--- config.mk ---
export PLATFORM = asap7
export DESIGN_NAME = exec_sequencer
export DESIGN_NICKNAME = d
export VERILOG_FILES = /design/src/rtl/exec_sequencer.sv
export SDC_FILE = /design/constraint.sdc
export NUM_CORES = 1
export LEC_CHECK = 0
export ABC_AREA = 1
export BUFFER_PORTS_ARGS = -buffer_cell BUFx2_ASAP7_75t_R
export CAP_MARGIN = 20
export CELL_PAD_IN_SITES_DETAIL_PLACEMENT = 1
export CELL_PAD_IN_SITES_GLOBAL_PLACEMENT = 1
export CORE_AREA = 1 1 8.8 9
export CORNER = WC
export CTS_CLUSTER_SIZE = 14
export DETAILED_ROUTE_END_ITERATION = 12
export DIE_AREA = 0 0 9.8 10
export GPL_TIMING_DRIVEN = 0
export HOLD_SLACK_MARGIN = 12.0
export PLACE_DENSITY = 0.82
export SLEW_MARGIN = 20
export SYNTH_ARGS = -nofsm -noshare
export SYNTH_HDL_FRONTEND = slang
export SYNTH_SLANG_ARGS = --single-unit
--- constraint.sdc ---
# times in ps, capacitances in fF
create_clock -name clk -period 495 [get_ports clk]
set_input_delay 49.5 -clock clk [delete_from_list [all_inputs] [get_ports clk]]
set_output_delay 49.5 -clock clk [all_outputs]
set_load 2 [all_outputs]
--- src/rtl/exec_sequencer.sv ---
// Multi-cycle Moore sequencer driving register-file / ALU / data-memory controls.
// Optional EXEC_SEQ_SCRATCH_GUARD_EN rejects LW/SW that target the scratch word.
module exec_sequencer #(
   parameter int         SIZE         = 32,
   parameter logic [4:0] SCRATCH_ADDR = 5'd31
) (
   input  logic            clk,
   input  logic            rst,
   input  logic [SIZE-1:0] instr,
   input  logic            instr_valid,
   output logic            instr_ready,
   output logic            busy,
   output logic            done,
   output logic            err,
   output logic            rf_write_enable,
   output logic [4:0]      rf_write_addr,
   output logic [4:0]      rf_addr_a,
   output logic [4:0]      rf_addr_b,
   output logic            dm_write_enable,
   output logic [4:0]      dm_write_addr,
   output logic            dm_read,
   output logic            alu_op
);

   localparam logic [2:0] S_IDLE   = 3'd0;
   localparam logic [2:0] S_READ   = 3'd1;
   localparam logic [2:0] S_MEM_WR = 3'd2;
   localparam logic [2:0] S_MEM_RD = 3'd3;
   localparam logic [2:0] S_WB     = 3'd4;

   localparam logic [1:0] OP_LW = 2'b00;
   localparam logic [1:0] OP_SW = 2'b01;

   logic [2:0] state_reg, state_next;
   logic [1:0] op_reg;
   logic [4:0] rd_reg, rs1_reg, rs2_reg, maddr_reg;
   logic       reject;
   logic       accept;
   logic       is_sw, is_lw;
   logic       unused_instr_bits;

   assign unused_instr_bits = ^instr[SIZE-1:22];

`ifdef EXEC_SEQ_SCRATCH_GUARD_EN
   logic err_reg;

   // Memory ops (op[1]==0) must not touch the ALU staging word.
   assign reject = (instr[1] == 1'b0) && (instr[21:17] == SCRATCH_ADDR);

   always_ff @(posedge clk or posedge rst) begin
      if (rst) begin
         err_reg <= 1'b0;
      end else begin
         err_reg <= (state_reg == S_IDLE) && instr_valid && reject;
      end
   end

   assign err = err_reg;
`else
   assign reject = 1'b0;
   assign err    = 1'b0;
`endif

   assign accept = (state_reg == S_IDLE) && instr_valid && !reject;

   always_comb begin
      state_next = state_reg;
      case (state_reg)
         S_IDLE:   if (accept) state_next = (instr[1:0] == OP_LW) ? S_MEM_RD : S_READ;
         S_READ:   state_next = S_MEM_WR;
         S_MEM_WR: state_next = (op_reg == OP_SW) ? S_IDLE : S_MEM_RD;
         S_MEM_RD: state_next = S_WB;
         S_WB:     state_next = S_IDLE;
         default:  state_next = S_IDLE;
      endcase
   end

   always_ff @(posedge clk or posedge rst) begin
      if (rst) begin
         state_reg <= S_IDLE;
         op_reg    <= 2'b00;
         rd_reg    <= 5'd0;
         rs1_reg   <= 5'd0;
         rs2_reg   <= 5'd0;
         maddr_reg <= 5'd0;
      end else begin
         state_reg <= state_next;
         if (accept) begin
            op_reg    <= instr[1:0];
            rd_reg    <= instr[6:2];
            rs1_reg   <= instr[11:7];
            rs2_reg   <= instr[16:12];
            maddr_reg <= instr[21:17];
         end
      end
   end

   assign is_sw       = (op_reg == OP_SW);
   assign is_lw       = (op_reg == OP_LW);
   assign instr_ready = (state_reg == S_IDLE);
   assign busy        = (state_reg != S_IDLE);

   // Controls depend only on state and latched fields, so reset clears them at once.
   always_comb begin
      done            = 1'b0;
      rf_write_enable = 1'b0;
      rf_write_addr   = 5'd0;
      rf_addr_a       = 5'd0;
      rf_addr_b       = 5'd0;
      dm_write_enable = 1'b0;
      dm_write_addr   = 5'd0;
      dm_read         = 1'b0;
      alu_op          = 1'b0;
      case (state_reg)
         S_READ: begin
            rf_addr_a = rs1_reg;
            rf_addr_b = is_sw ? 5'd0 : rs2_reg;
            alu_op    = is_sw ? 1'b0 : op_reg[0];
         end
         S_MEM_WR: begin
            rf_addr_a       = rs1_reg;
            rf_addr_b       = is_sw ? 5'd0 : rs2_reg;
            alu_op          = is_sw ? 1'b0 : op_reg[0];
            dm_write_enable = 1'b1;
            dm_write_addr   = is_sw ? maddr_reg : SCRATCH_ADDR;
            done            = is_sw;
         end
         S_MEM_RD: begin
            dm_read       = 1'b1;
            dm_write_addr = is_lw ? maddr_reg : SCRATCH_ADDR;
         end
         S_WB: begin
            rf_write_enable = 1'b1;
            rf_write_addr   = rd_reg;
            done            = 1'b1;
         end
         default: ;
      endcase
   end

endmodule

# Yosys cells after proc, flatten, opt, wreduce, memory -nomap -nowiden
# Index checks and enable logic that the tools add are counted.
# W data, S select, Z words.
totals:
  in_bits: 35
  register_bits: 25
  out_inout_bits: 28
  word_cells: 35
op_classes:
  n_reduce_logical: 6
  eq_ne: 6
  muxes: 17
op_table:
  columns: ["op", "count"]
  rows:
  - ["$mux W5", 6]
  - ["$pmux W3 S4", 1]
  - ["$pmux W5 S2", 1]
  - ["$eq A3 B2 Y1 const B", 2]
  - ["$mux W1", 5]
  - ["$logic_not A2 Y1", 2]
  - ["$mux W2", 2]
  - ["$eq A3 B1 Y1 const B", 1]
  - ["$eq A3 B3 Y1 const B", 1]
  - ["$logic_not A3 Y1", 1]
  - ["$mux W3", 1]
  - ["$reduce_bool A3 Y1", 1]
  - ["$eq A2 B1 Y1 const B", 1]
  - ["$ne A2 B1 Y1 const B", 1]
  - ["$pmux W1 S2", 1]
  - ["$reduce_or A2 Y1", 1]
  - ["$logic_and A1 B1 Y1", 1]

# Depth between registers and ports, before layout
# Gate-level depths: netlist of the first run.
depth:
  ltp_word: 4
  ltp_mapped: 5
  mapped_depth_nobuf: 4

# Worst setup path after synthesis of the first run
# No wires, ideal clock.
synth_path:
  path_kind: "flip-flop to output port"
  start: "register state_reg[2]"
  end: "output alu_op"
  setup_slack_ps: 163.0
  path_stages_with_launch: 6
  t_required_ps: 445.5
  n_path_buf: 1
  t_arrival_ps: 282.5
  path_cell_list: "DFFASRHQNx1 -> INVx4 -> NOR2x2 -> NAND2x2 -> BUFx12f -> AOI21x1"
synth_via:
  elab_chain_len: 3
  elab_cells_between_ends: 4
  classes_between: "eq/ne: 2; mux: 1; reduce/logical: 1"
synth_rtl:
  columns: ["item", "line", "text"]
  rows:
  - ["from (decl)", "34", "logic [2:0] state_reg, state_next;"]
  - ["from (signal assigned)", "87", "state_reg <= state_next;"]
  - ["$eq A3 B2 Y1 or $eq A3 B1 Y1 (tied branches)", "114", "case (state_reg)"]
  - ["$reduce_or A2 Y1 (no line) (*)", null, null]
  - ["$mux W1 (*)", null, null]
  - ["to (decl)", "22", "output logic alu_op"]
# Mark *: on every way between the ends. The rest lies on a longest branch, timed or not.

# Worst setup path in the final report of the first run
layout_path:
  start: "register state_reg[1]"
  end: "output dm_write_addr[4]"
layout_via:
  elab_chain_len: 2
  elab_cells_between_ends: 3
  classes_between: "eq/ne: 2; mux: 1"
layout_rtl:
  columns: ["item", "line", "text"]
  rows:
  - ["$eq A3 B2 Y1", "114", null]
  - ["$pmux W5 S2 (*)", "114", null]
  - ["to (decl)", "20", "output logic [4:0] dm_write_addr,"]
# Marked as above.

==> results.md, run 1 <==
• Routability Congestion: 0.5048
• vias in the first global route: 1947
• total of flip-flops plus latches after synthesis: 25
• total track usage: 7.305%
• share of final-layout standard cells stronger than drive strength 1: 38.96%
• Startpoint Class: flip-flop
• Hold Path Cell Cnt: 4
• clk_skew: 7.238 ps
• Final Worst Setup Slack: 18.05 ps
• CTS clock-pin slew for the worst setup and hold paths: 66 ps
• required time of the critical path: 446 ps
• minimum clock period after layout: 477.0 ps
• total M3 wirelength after detailed routing: 288 um
• synth unique cells: 24
• Post-DRT Antenna Nets: 0
• most used flip-flop cell after synthesis: DFFASRHQNx1_ASAP7_75t_R
• input/output buffers: 51
• number of design-rule violations left by the first detailed-router iteration: 19
• RSZ-0062 raised after global routing: true
• area growth from synthesis to final layout: 38.72%
• floorplan core area: 60.46 um^2
• total power per unit cell area: 9613 nW/um^2
• M2 WL: 210 um
• Max Fanout on Critical Path: 7
• number of levels the H-tree was split into: 1
• count of pins on the block boundary: 63
• initial cell density of the core: 41.36%
• clock root buffer master: BUFx2_ASAP7_75t_R
• combined area of all synthesized cells: 25.01 um^2
• Crit. Startpoint: state_reg[1]$_DFFE_PP0P_
• Slew Limit Headroom: 59.87%
• area of the multi-input gates: 11.18 um^2
• register-to-register setup slack: 139 ps
• number of vias in the routed layout: 1981
• mean instance size in the synthesized netlist: 0.1316 um^2
• worst setup slack after placement: 107.7 ps
• Final Slew Violations: 0
• final number of hold-violating endpoints: 0
• Crit. End Element: output port
• Total Wirelength: 563 um
• M4 routed wirelength: 43 um
• startpoint of the lowest-slack hold path: instr[12]
• clk sinks: 25
• Die H: 10 um
• total congestion overflow: 0
• wire per inst: 1.538 um
• most common cell after layout, fill and taps aside: BUFx2_ASAP7_75t_R
• total of warnings raised by yosys: 1
• async set or reset register ratio after synthesis: 100.0%
• maximum operating frequency: 2097 MHz
• measured slew at the worst slew-check pin: 128.4 ps
• ratio of routed vias to standard cells: 5.413
• HPWL after detailed placement: 404.9 um
• global-route wire length before repair: 908 um
• clk buf depth: 2
• maximum vdd ir drop: 2.213 mV
• clock insertion delay at the later pin of the skew report: 74 ps
• floorplan row count: 29
• final number of setup-violating endpoints: 0
• data arrival at the endpoint of the critical path: 427 ps
• final critical-path share of the clock period: 96.35%
• Antenna Diode Count: 0
• FILL cells: 490
• number of max-cap violations: 0
• type of the most critical hold path: input pin to flip-flop
• Cells after Synth: 190
• post-CTS sizing: 0
• sum of negative setup slack: 0 ps
• Static Leakage: 358.7 nW
• leading cell types in the layout, fill and taps excluded: 94 x BUFx2_ASAP7_75t_R, 49 x INVx1_ASAP7_75t_R, 45 x OAI21x1_ASAP7_75t_R
• endpoint with the worst hold slack: rs2_reg[0]$_DFFE_PP0P_
• DIE AREA: 98.00 um^2
• sequential share of the synthesized area: 37.90%
• Pre-Repair DR Iteration Count: 2
• result of the run: finished, final reports clean
• DRC violation count after routing: 0
• path depth of the worst reg2reg path: 5
• kind of critical path: flip-flop to output port
• FF/Latch Area: 9.477 um^2
• TritonCTS clock tree: done
• count of nets after finishing: 344
• Crit Reg-Reg Endpoint: rs1_reg[0]$_DFFE_PP0P_
• horizontal die dimension: 9.800 um
• clock buffers created by TritonCTS: 3
• maximum number of pins on one net before global-route repair: 15
• startpoint of the lowest-slack register-to-register path: state_reg[2]$_DFFE_PP0P_
==> stage by stage <==
stage                     hold WS, ps  area (um^2)  utilization (%)  instances  power, mW
after floorplan                 53.60        26.05                -        214     0.2689
after global placement          80.65        31.46            52.04        323     0.3092
after detailed placement        81.05        31.62            52.30        324     0.3121
after CTS                       12.52        33.74            55.80        353     0.3343
after global routing            12.67        34.69            57.37        366     0.3502
final                           14.13        34.69            57.37        366     0.3334
==> power breakdown <==
part	switching, mW	internal, mW
clock	0.0142	0.00644
sequential	0.0159	0.0773
combinational	0.126	0.0929
==> cell families after synthesis <==
kind of cell    after synthesis  synth area share, %
simple gates                 35                14.87
compound gates               63                29.85
other cells                   2               0.3499
buf+inv                      65                17.03
flops                        25                37.90
==> critical path, cell delays in order, from the launching register on <==
cell,delay [ps]
DFFASRHQNx1_ASAP7_75t_R,144
NOR2x2_ASAP7_75t_R,51
NAND2x1_ASAP7_75t_R,76
OAI22x1_ASAP7_75t_R,38
BUFx2_ASAP7_75t_R,43
==> area by class of cell <==
class	count	share of cell area (%)
plain buffers	12	5.338
clock buffers	4	0.8407
multi-input cells	98	32.24
inverters	53	6.978
tie cells	26	3.279
repair buffers	90	19.13
well taps	58	4.876
flip-flops and latches	25	27.32
==> cell usage after synthesis (2+ instances only) <==
| library cell | number | share of area, % |
|---|---|---|
| OAI21x1_ASAP7_75t_R | 45 | 21 |
| OAI22x1_ASAP7_75t_R | 5 | 2.9 |
| NAND2x1_ASAP7_75t_R | 10 | 3.5 |
| DFFASRHQNx1_ASAP7_75t_R | 25 | 38 |
| AND2x2_ASAP7_75t_R | 5 | 1.7 |
| NOR2x1_ASAP7_75t_R | 7 | 2.4 |
| NAND3x2_ASAP7_75t_R | 2 | 2.3 |
| BUFx3_ASAP7_75t_R | 3 | 1.0 |
| INVx1_ASAP7_75t_R | 50 | 8.7 |
| AND3x1_ASAP7_75t_R | 7 | 2.4 |
| BUFx6f_ASAP7_75t_R | 5 | 2.9 |
| AOI21x1_ASAP7_75t_R | 12 | 5.6 |
| BUFx12f_ASAP7_75t_R | 3 | 3.1 |
==> what timing repair did <==
| action | in CTS | in global routing |
|---|---|---|
| endpoints found under the hold margin | 36 | 12 |
| setup buffers | 0 | 1 |
| endpoints found under the setup margin | 0 | 3 |
| hold buffers | 25 | 12 |
==> per-layer routing <==
layer,global-route usage (%),vias up,part of all wire [%]
M7,0,-,0
M6,0,0,0
M5,2.318,0,3.6
M4,2.835,26,7.6
M3,15.02,98,51
M2,15.30,1069,37
M1,-,788,-
==> worst max path at each step <==
stage / cells past startpoint / slack [ps] / end
final: 4 / 18 / dm_write_addr[4]
after global routing: 4 / -0.9 / dm_write_addr[4]
after CTS: 5 / 10 / dm_write_addr[4]
after detailed placement: 5 / 108 / dm_write_addr[4]
after global placement: 5 / 111 / dm_write_addr[4]
after floorplan: 5 / 163 / alu_op
(Power assumes the default switching activity.)
==> inputs of run 2 (changes only) <==
Settings changed: BUFFER_PORTS_ARGS -buffer_cell BUFx2_ASAP7_75t_R to -buffer_cell BUFx4_ASAP7_75t_R.
==> results.md, run 2 (same netlist as run 1, synthesis figures left out) <==
• result of the run: finished, final reports clean
• Post-DRT Antenna Nets: 0, unchanged
• Startpoint Class: flip-flop
• floorplan row count: 29, unchanged
• data arrival at the endpoint of the critical path: 426 ps, -2 ps
• floorplan core area: 60.46 um^2, unchanged
• share of final-layout standard cells stronger than drive strength 1: 36.49%, -2.5 points
• input/output buffers: 51, unchanged
• CTS clock-pin slew for the worst setup and hold paths: 67 ps, about the same
• number of max-cap violations: 0, unchanged
• DIE AREA: 98.00 um^2, unchanged
• DRC violation count after routing: 0, unchanged
• Slew Limit Headroom: 60.48%, +0.61 points
• FF/Latch Area: 9.477 um^2, unchanged
• Max Fanout on Critical Path: 10, +3
• startpoint of the lowest-slack register-to-register path: state_reg[2]$_DFFE_PP0P_
• kind of critical path: flip-flop to output port
• clock root buffer master: BUFx2_ASAP7_75t_R
• total congestion overflow: 0, unchanged
• final critical-path share of the clock period: 95.99%, -0.37 points
• number of design-rule violations left by the first detailed-router iteration: 15, -4
• count of nets after finishing: 332, -3.5%
• clk_skew: 7.332 ps, +0.09337 ps
• Crit. Startpoint: op_reg[0]$_DFFE_PP0P_
• Total Wirelength: 519 um, -7.8%
• number of levels the H-tree was split into: 1, unchanged
• initial cell density of the core: 41.36%, unchanged
• measured slew at the worst slew-check pin: 126.5 ps, -1.945 ps
• RSZ-0062 raised after global routing: false
• maximum operating frequency: 2105 MHz, +0.38%
• Pre-Repair DR Iteration Count: 4, +2
• FILL cells: 470, -4.1%
• total track usage: 6.964%, -0.34 points
• final number of hold-violating endpoints: 0, unchanged
• area growth from synthesis to final layout: 41.22%
• clk buf depth: 2, unchanged
• maximum number of pins on one net before global-route repair: 14, -1
• Final Core Density: 58.40%, +1.0 points
• register-to-register setup slack: 142 ps, +4 ps
• type of the most critical hold path: input pin to asynchronous set/reset pin
• horizontal die dimension: 9.800 um, unchanged
• final number of setup-violating endpoints: 0, unchanged
• HPWL after detailed placement: 404.6 um, about the same
• Crit. End Element: output port
• clock insertion delay at the later pin of the skew report: 75 ps, about the same
• clk sinks: 25, unchanged
• most common cell after layout, fill and taps aside: BUFx4_ASAP7_75t_R
• maximum vdd ir drop: 2.323 mV, +4.9%
• wire per inst: 1.466 um, -4.7%
• TritonCTS clock tree: done
• ratio of routed vias to standard cells: 5.395, -0.32%
• sum of negative setup slack: 0 ps, unchanged
• area of the multi-input gates: 11.18 um^2, unchanged
• number of vias in the routed layout: 1910, -3.6%
• Static Leakage: 405.1 nW, +13%
• clock buffers created by TritonCTS: 3, unchanged
• post-CTS sizing: 0, unchanged
• Die H: 10 um, unchanged
• Final Slew Violations: 0, unchanged
• Routability Congestion: 0.5018, -0.59%
• minimum clock period after layout: 475.1 ps, -1.818 ps
• leading cell types in the layout, fill and taps excluded: 51 x BUFx4_ASAP7_75t_R, 49 x INVx1_ASAP7_75t_R, 45 x OAI21x1_ASAP7_75t_R
• total power per unit cell area: 9833 nW/um^2, +2.3%
• global-route wire length before repair: 876 um, -3.5%
• vias in the first global route: 1950, +0.15%
• required time of the critical path: 446 ps, about the same
• count of pins on the block boundary: 63, unchanged
• Antenna Diode Count: 0, unchanged
## run 2: area by class of cell
cell class	count	area share, %
Buffer	12	5.244
Clock buffer	4	0.8258
Inverter	53	6.854
Multi-Input combinational cell	98	31.67
Sequential cell	25	26.84
Tap cell	58	4.789
Tie cell	26	3.220
Timing Repair Buffer	78	20.56
## run 2: metal layers
layer  track usage [%]  part of all wire [%]  wire length (um)
M2               14.06                    38               199
M3               14.18                    49               256
M4               3.122                   8.1                42
M5               2.581                   4.0                21
M6                   0                     0                 0
M7                   0                     0                 0
## run 2: path summary, 6_finish.rpt
| path | to | cells past startpoint |
|---|---|---|
| worst min-delay path | rs2_reg[4]$_DFFE_PP0P_ | 3 |
| worst max-delay path | dm_write_addr[0] | 6 |
| max in group asynchronous | maddr_reg[0]$_DFFE_PP0P_ | 4 |
| worst min register to register | rd_reg[0]$_DFFE_PP0P_ | 3 |
| min in group clk | rs2_reg[3]$_DFFE_PP0P_ | 4 |
| worst max register to register | rs2_reg[1]$_DFFE_PP0P_ | 5 |
## run 2: critical path, cell delays in order, from the launching register on
cell and delay, ps:
DFFASRHQNx1_ASAP7_75t_R 137, INVx3_ASAP7_75t_R 30, NAND2x1_ASAP7_75t_R 41, BUFx6f_ASAP7_75t_R 50, NOR2x1_ASAP7_75t_R 23, OAI22x1_ASAP7_75t_R 23, BUFx4_ASAP7_75t_R 44
## run 2: timing repair
action / CTS / global route
hold endpoints to repair: 35 / 0
setup buffers: 0 / 2
hold buffers: 24 / 0
endpoints found under the setup margin: 0 / 15
## run 2: power breakdown
group | total (mW) | switching (mW) | leakage (nW) | internal (mW)
logic | 0.234 | 0.127 | 344 | 0.107
clock network | 0.0206 | 0.0142 | 3.77 | 0.00644
registers | 0.0924 | 0.0151 | 56.9 | 0.0773
total | 0.347 | 0.156 | 405 | 0.191
## run 2: per-stage QoR
stage	cell area [um^2]	total power, mW	worst slack [ps]	hold slack [ps]	std cells
floorplan	26.05	0.2689	163.0	53.60	214
global placement	32.95	0.3239	103.2	93.14	323
detailed placement	33.11	0.3267	101.5	90.15	324
CTS	35.15	0.3496	1.644	15.01	352
global route	35.31	0.3640	2.177	14.94	354
finish	35.31	0.3472	19.87	18.05	354
==> inputs of run 3 (changes only) <==
Settings changed: MAX_ROUTING_LAYER set to M5.
==> results.md, run 3 (same netlist as run 1, synthesis figures left out) <==
• result of the run: finished, final reports clean
• TritonCTS clock tree: done
• Slew Limit Headroom: 60.47%, about the same
• final number of setup-violating endpoints: 0, unchanged
• Crit. End Element: output port
• HPWL after detailed placement: 404.6 um, unchanged
• post-CTS sizing: 0, unchanged
• floorplan row count: 29, unchanged
• data arrival at the endpoint of the critical path: 426 ps, about the same
• maximum vdd ir drop: 2.339 mV, +0.71%
• share of final-layout standard cells stronger than drive strength 1: 36.49%, unchanged
• number of max-cap violations: 0, unchanged
• minimum clock period after layout: 475.3 ps, +0.1224 ps
• cell area after layout: 35.31 um^2, unchanged
• final number of hold-violating endpoints: 0, unchanged
• clk_skew: 8.763 ps, +1.431 ps
• total congestion overflow: 0, unchanged
• count of nets after finishing: 332, unchanged
• Routability Congestion: 0.5420, +8.0%
• startpoint of the lowest-slack register-to-register path: state_reg[2]$_DFFE_PP0P_
• DIE AREA: 98.00 um^2, unchanged
• total power per unit cell area: 9840 nW/um^2, about the same
• Total Wirelength: 518 um, -0.19%
• Pre-Repair DR Iteration Count: 2, -2
• post-place instance area: 33.11 um^2, unchanged
• vias in the first global route: 1947, -0.15%
• number of vias in the routed layout: 1896, -0.73%
• required time of the critical path: 446 ps, about the same
• initial cell density of the core: 41.36%, unchanged
• Max Fanout on Critical Path: 10, unchanged
• Final Worst Setup Slack: 19.75 ps, -0.1224 ps
• type of the most critical hold path: input pin to asynchronous set/reset pin
• CTS clock-pin slew for the worst setup and hold paths: 69 ps, +2 ps
• Static Leakage: 405.1 nW, unchanged
• horizontal die dimension: 9.800 um, unchanged
• number of levels the H-tree was split into: 1, unchanged
• DRC violation count after routing: 0, unchanged
• Die H: 10 um, unchanged
• maximum number of pins on one net before global-route repair: 14, unchanged
• clock insertion delay at the later pin of the skew report: 76 ps, about the same
• maximum operating frequency: 2104 MHz, about the same
• measured slew at the worst slew-check pin: 126.5 ps, +0.04196 ps
• Final Slew Violations: 0, unchanged
• clk sinks: 25, unchanged
• input/output buffers: 51, unchanged
• worst setup slack after placement: 101.4 ps, -0.05500 ps
• clock root buffer master: BUFx2_ASAP7_75t_R
• global-route wire length before repair: 876 um, unchanged
• area growth from synthesis to final layout: 41.22%, unchanged
• Antenna Diode Count: 0, unchanged
• clock buffers created by TritonCTS: 3, unchanged
• Final Core Density: 58.40%, unchanged
• Crit Reg-Reg Endpoint: rs1_reg[1]$_DFFE_PP0P_
• ratio of routed vias to standard cells: 5.356, -0.73%
• total chip power: 0.3475 mW, about the same
• RSZ-0062 raised after global routing: false
• Post-DRT Antenna Nets: 0, unchanged
• floorplan core area: 60.46 um^2, unchanged
• wire per inst: 1.463 um, -0.19%
• sum of negative setup slack: 0 ps, unchanged
• final critical-path share of the clock period: 96.01%, about the same
• count of pins on the block boundary: 63, unchanged
• leading cell types in the layout, fill and taps excluded: 51 x BUFx4_ASAP7_75t_R, 49 x INVx1_ASAP7_75t_R, 45 x OAI21x1_ASAP7_75t_R
• kind of critical path: flip-flop to output port
• register-to-register setup slack: 140 ps, -2 ps
• number of design-rule violations left by the first detailed-router iteration: 15, unchanged
• most common cell after layout, fill and taps aside: BUFx4_ASAP7_75t_R
• Startpoint Class: flip-flop
• clk buf depth: 2, unchanged
• total track usage: 9.061%, +2.1 points
• path depth of the worst reg2reg path: 5, unchanged
[run 3: cell counts in the layout (fill, tap and decap cells not counted)]
Identical to the previous run, type by type.
[run 3: routing by layer]
layer	GRT usage (%)	routed length, um
M7	-	0
M6	-	0
M5	2.493	20
M4	2.794	38
M3	14.25	253
M2	14.36	205
[run 3: worst max-delay path by stage]
stage                                   startpoint               end  slack (ps)  cells after the start
after floorplan           state_reg[2]$_DFFE_PP0P_            alu_op         163                      5
after global placement    state_reg[2]$_DFFE_PP0P_  dm_write_addr[4]         103                      5
after detailed placement  state_reg[2]$_DFFE_PP0P_  dm_write_addr[4]         101                      5
after CTS                 state_reg[2]$_DFFE_PP0P_  dm_write_addr[4]           2                      5
after global routing         op_reg[0]$_DFFE_PP0P_  dm_write_addr[4]           2                      6
final                        op_reg[0]$_DFFE_PP0P_  dm_write_addr[0]          20                      6
[run 3: critical path, stage by stage, from the launching register on]
cell and delay [ps]:
DFFASRHQNx1_ASAP7_75t_R 137, INVx3_ASAP7_75t_R 30, NAND2x1_ASAP7_75t_R 41, BUFx6f_ASAP7_75t_R 50
NOR2x1_ASAP7_75t_R 23, OAI22x1_ASAP7_75t_R 23, BUFx4_ASAP7_75t_R 44
[run 3: per-stage QoR]
step,std cells,hold slack (ps)
after floorplan,214,53.60
after global placement,323,93.15
after global routing,354,14.96
after CTS,352,15.01
final,354,16.40
after detailed placement,324,90.16
[run 3: repair_timing]
action | CTS | global route
endpoints found under the hold margin | 35 | 0
setup endpoints to repair | 0 | 15
hold buffers | 24 | 0
setup buffers | 0 | 2
[run 3: cell type report]
class / count / area (um^2)
Buffer: 12 / 1.852
Tie cell: 26 / 1.137
Clock buffer: 4 / 0.2916
Tap cell: 58 / 1.691
Multi-Input combinational cell: 98 / 11.18
Timing Repair Buffer: 78 / 7.261
Inverter: 53 / 2.420
Fill cell: 470 / 25.15
Sequential cell: 25 / 9.477
[run 3: power breakdown]
group | internal, mW | switching (mW)
Combinational | 0.107 | 0.127
Clock | 0.00644 | 0.0143
Sequential | 0.0773 | 0.0151
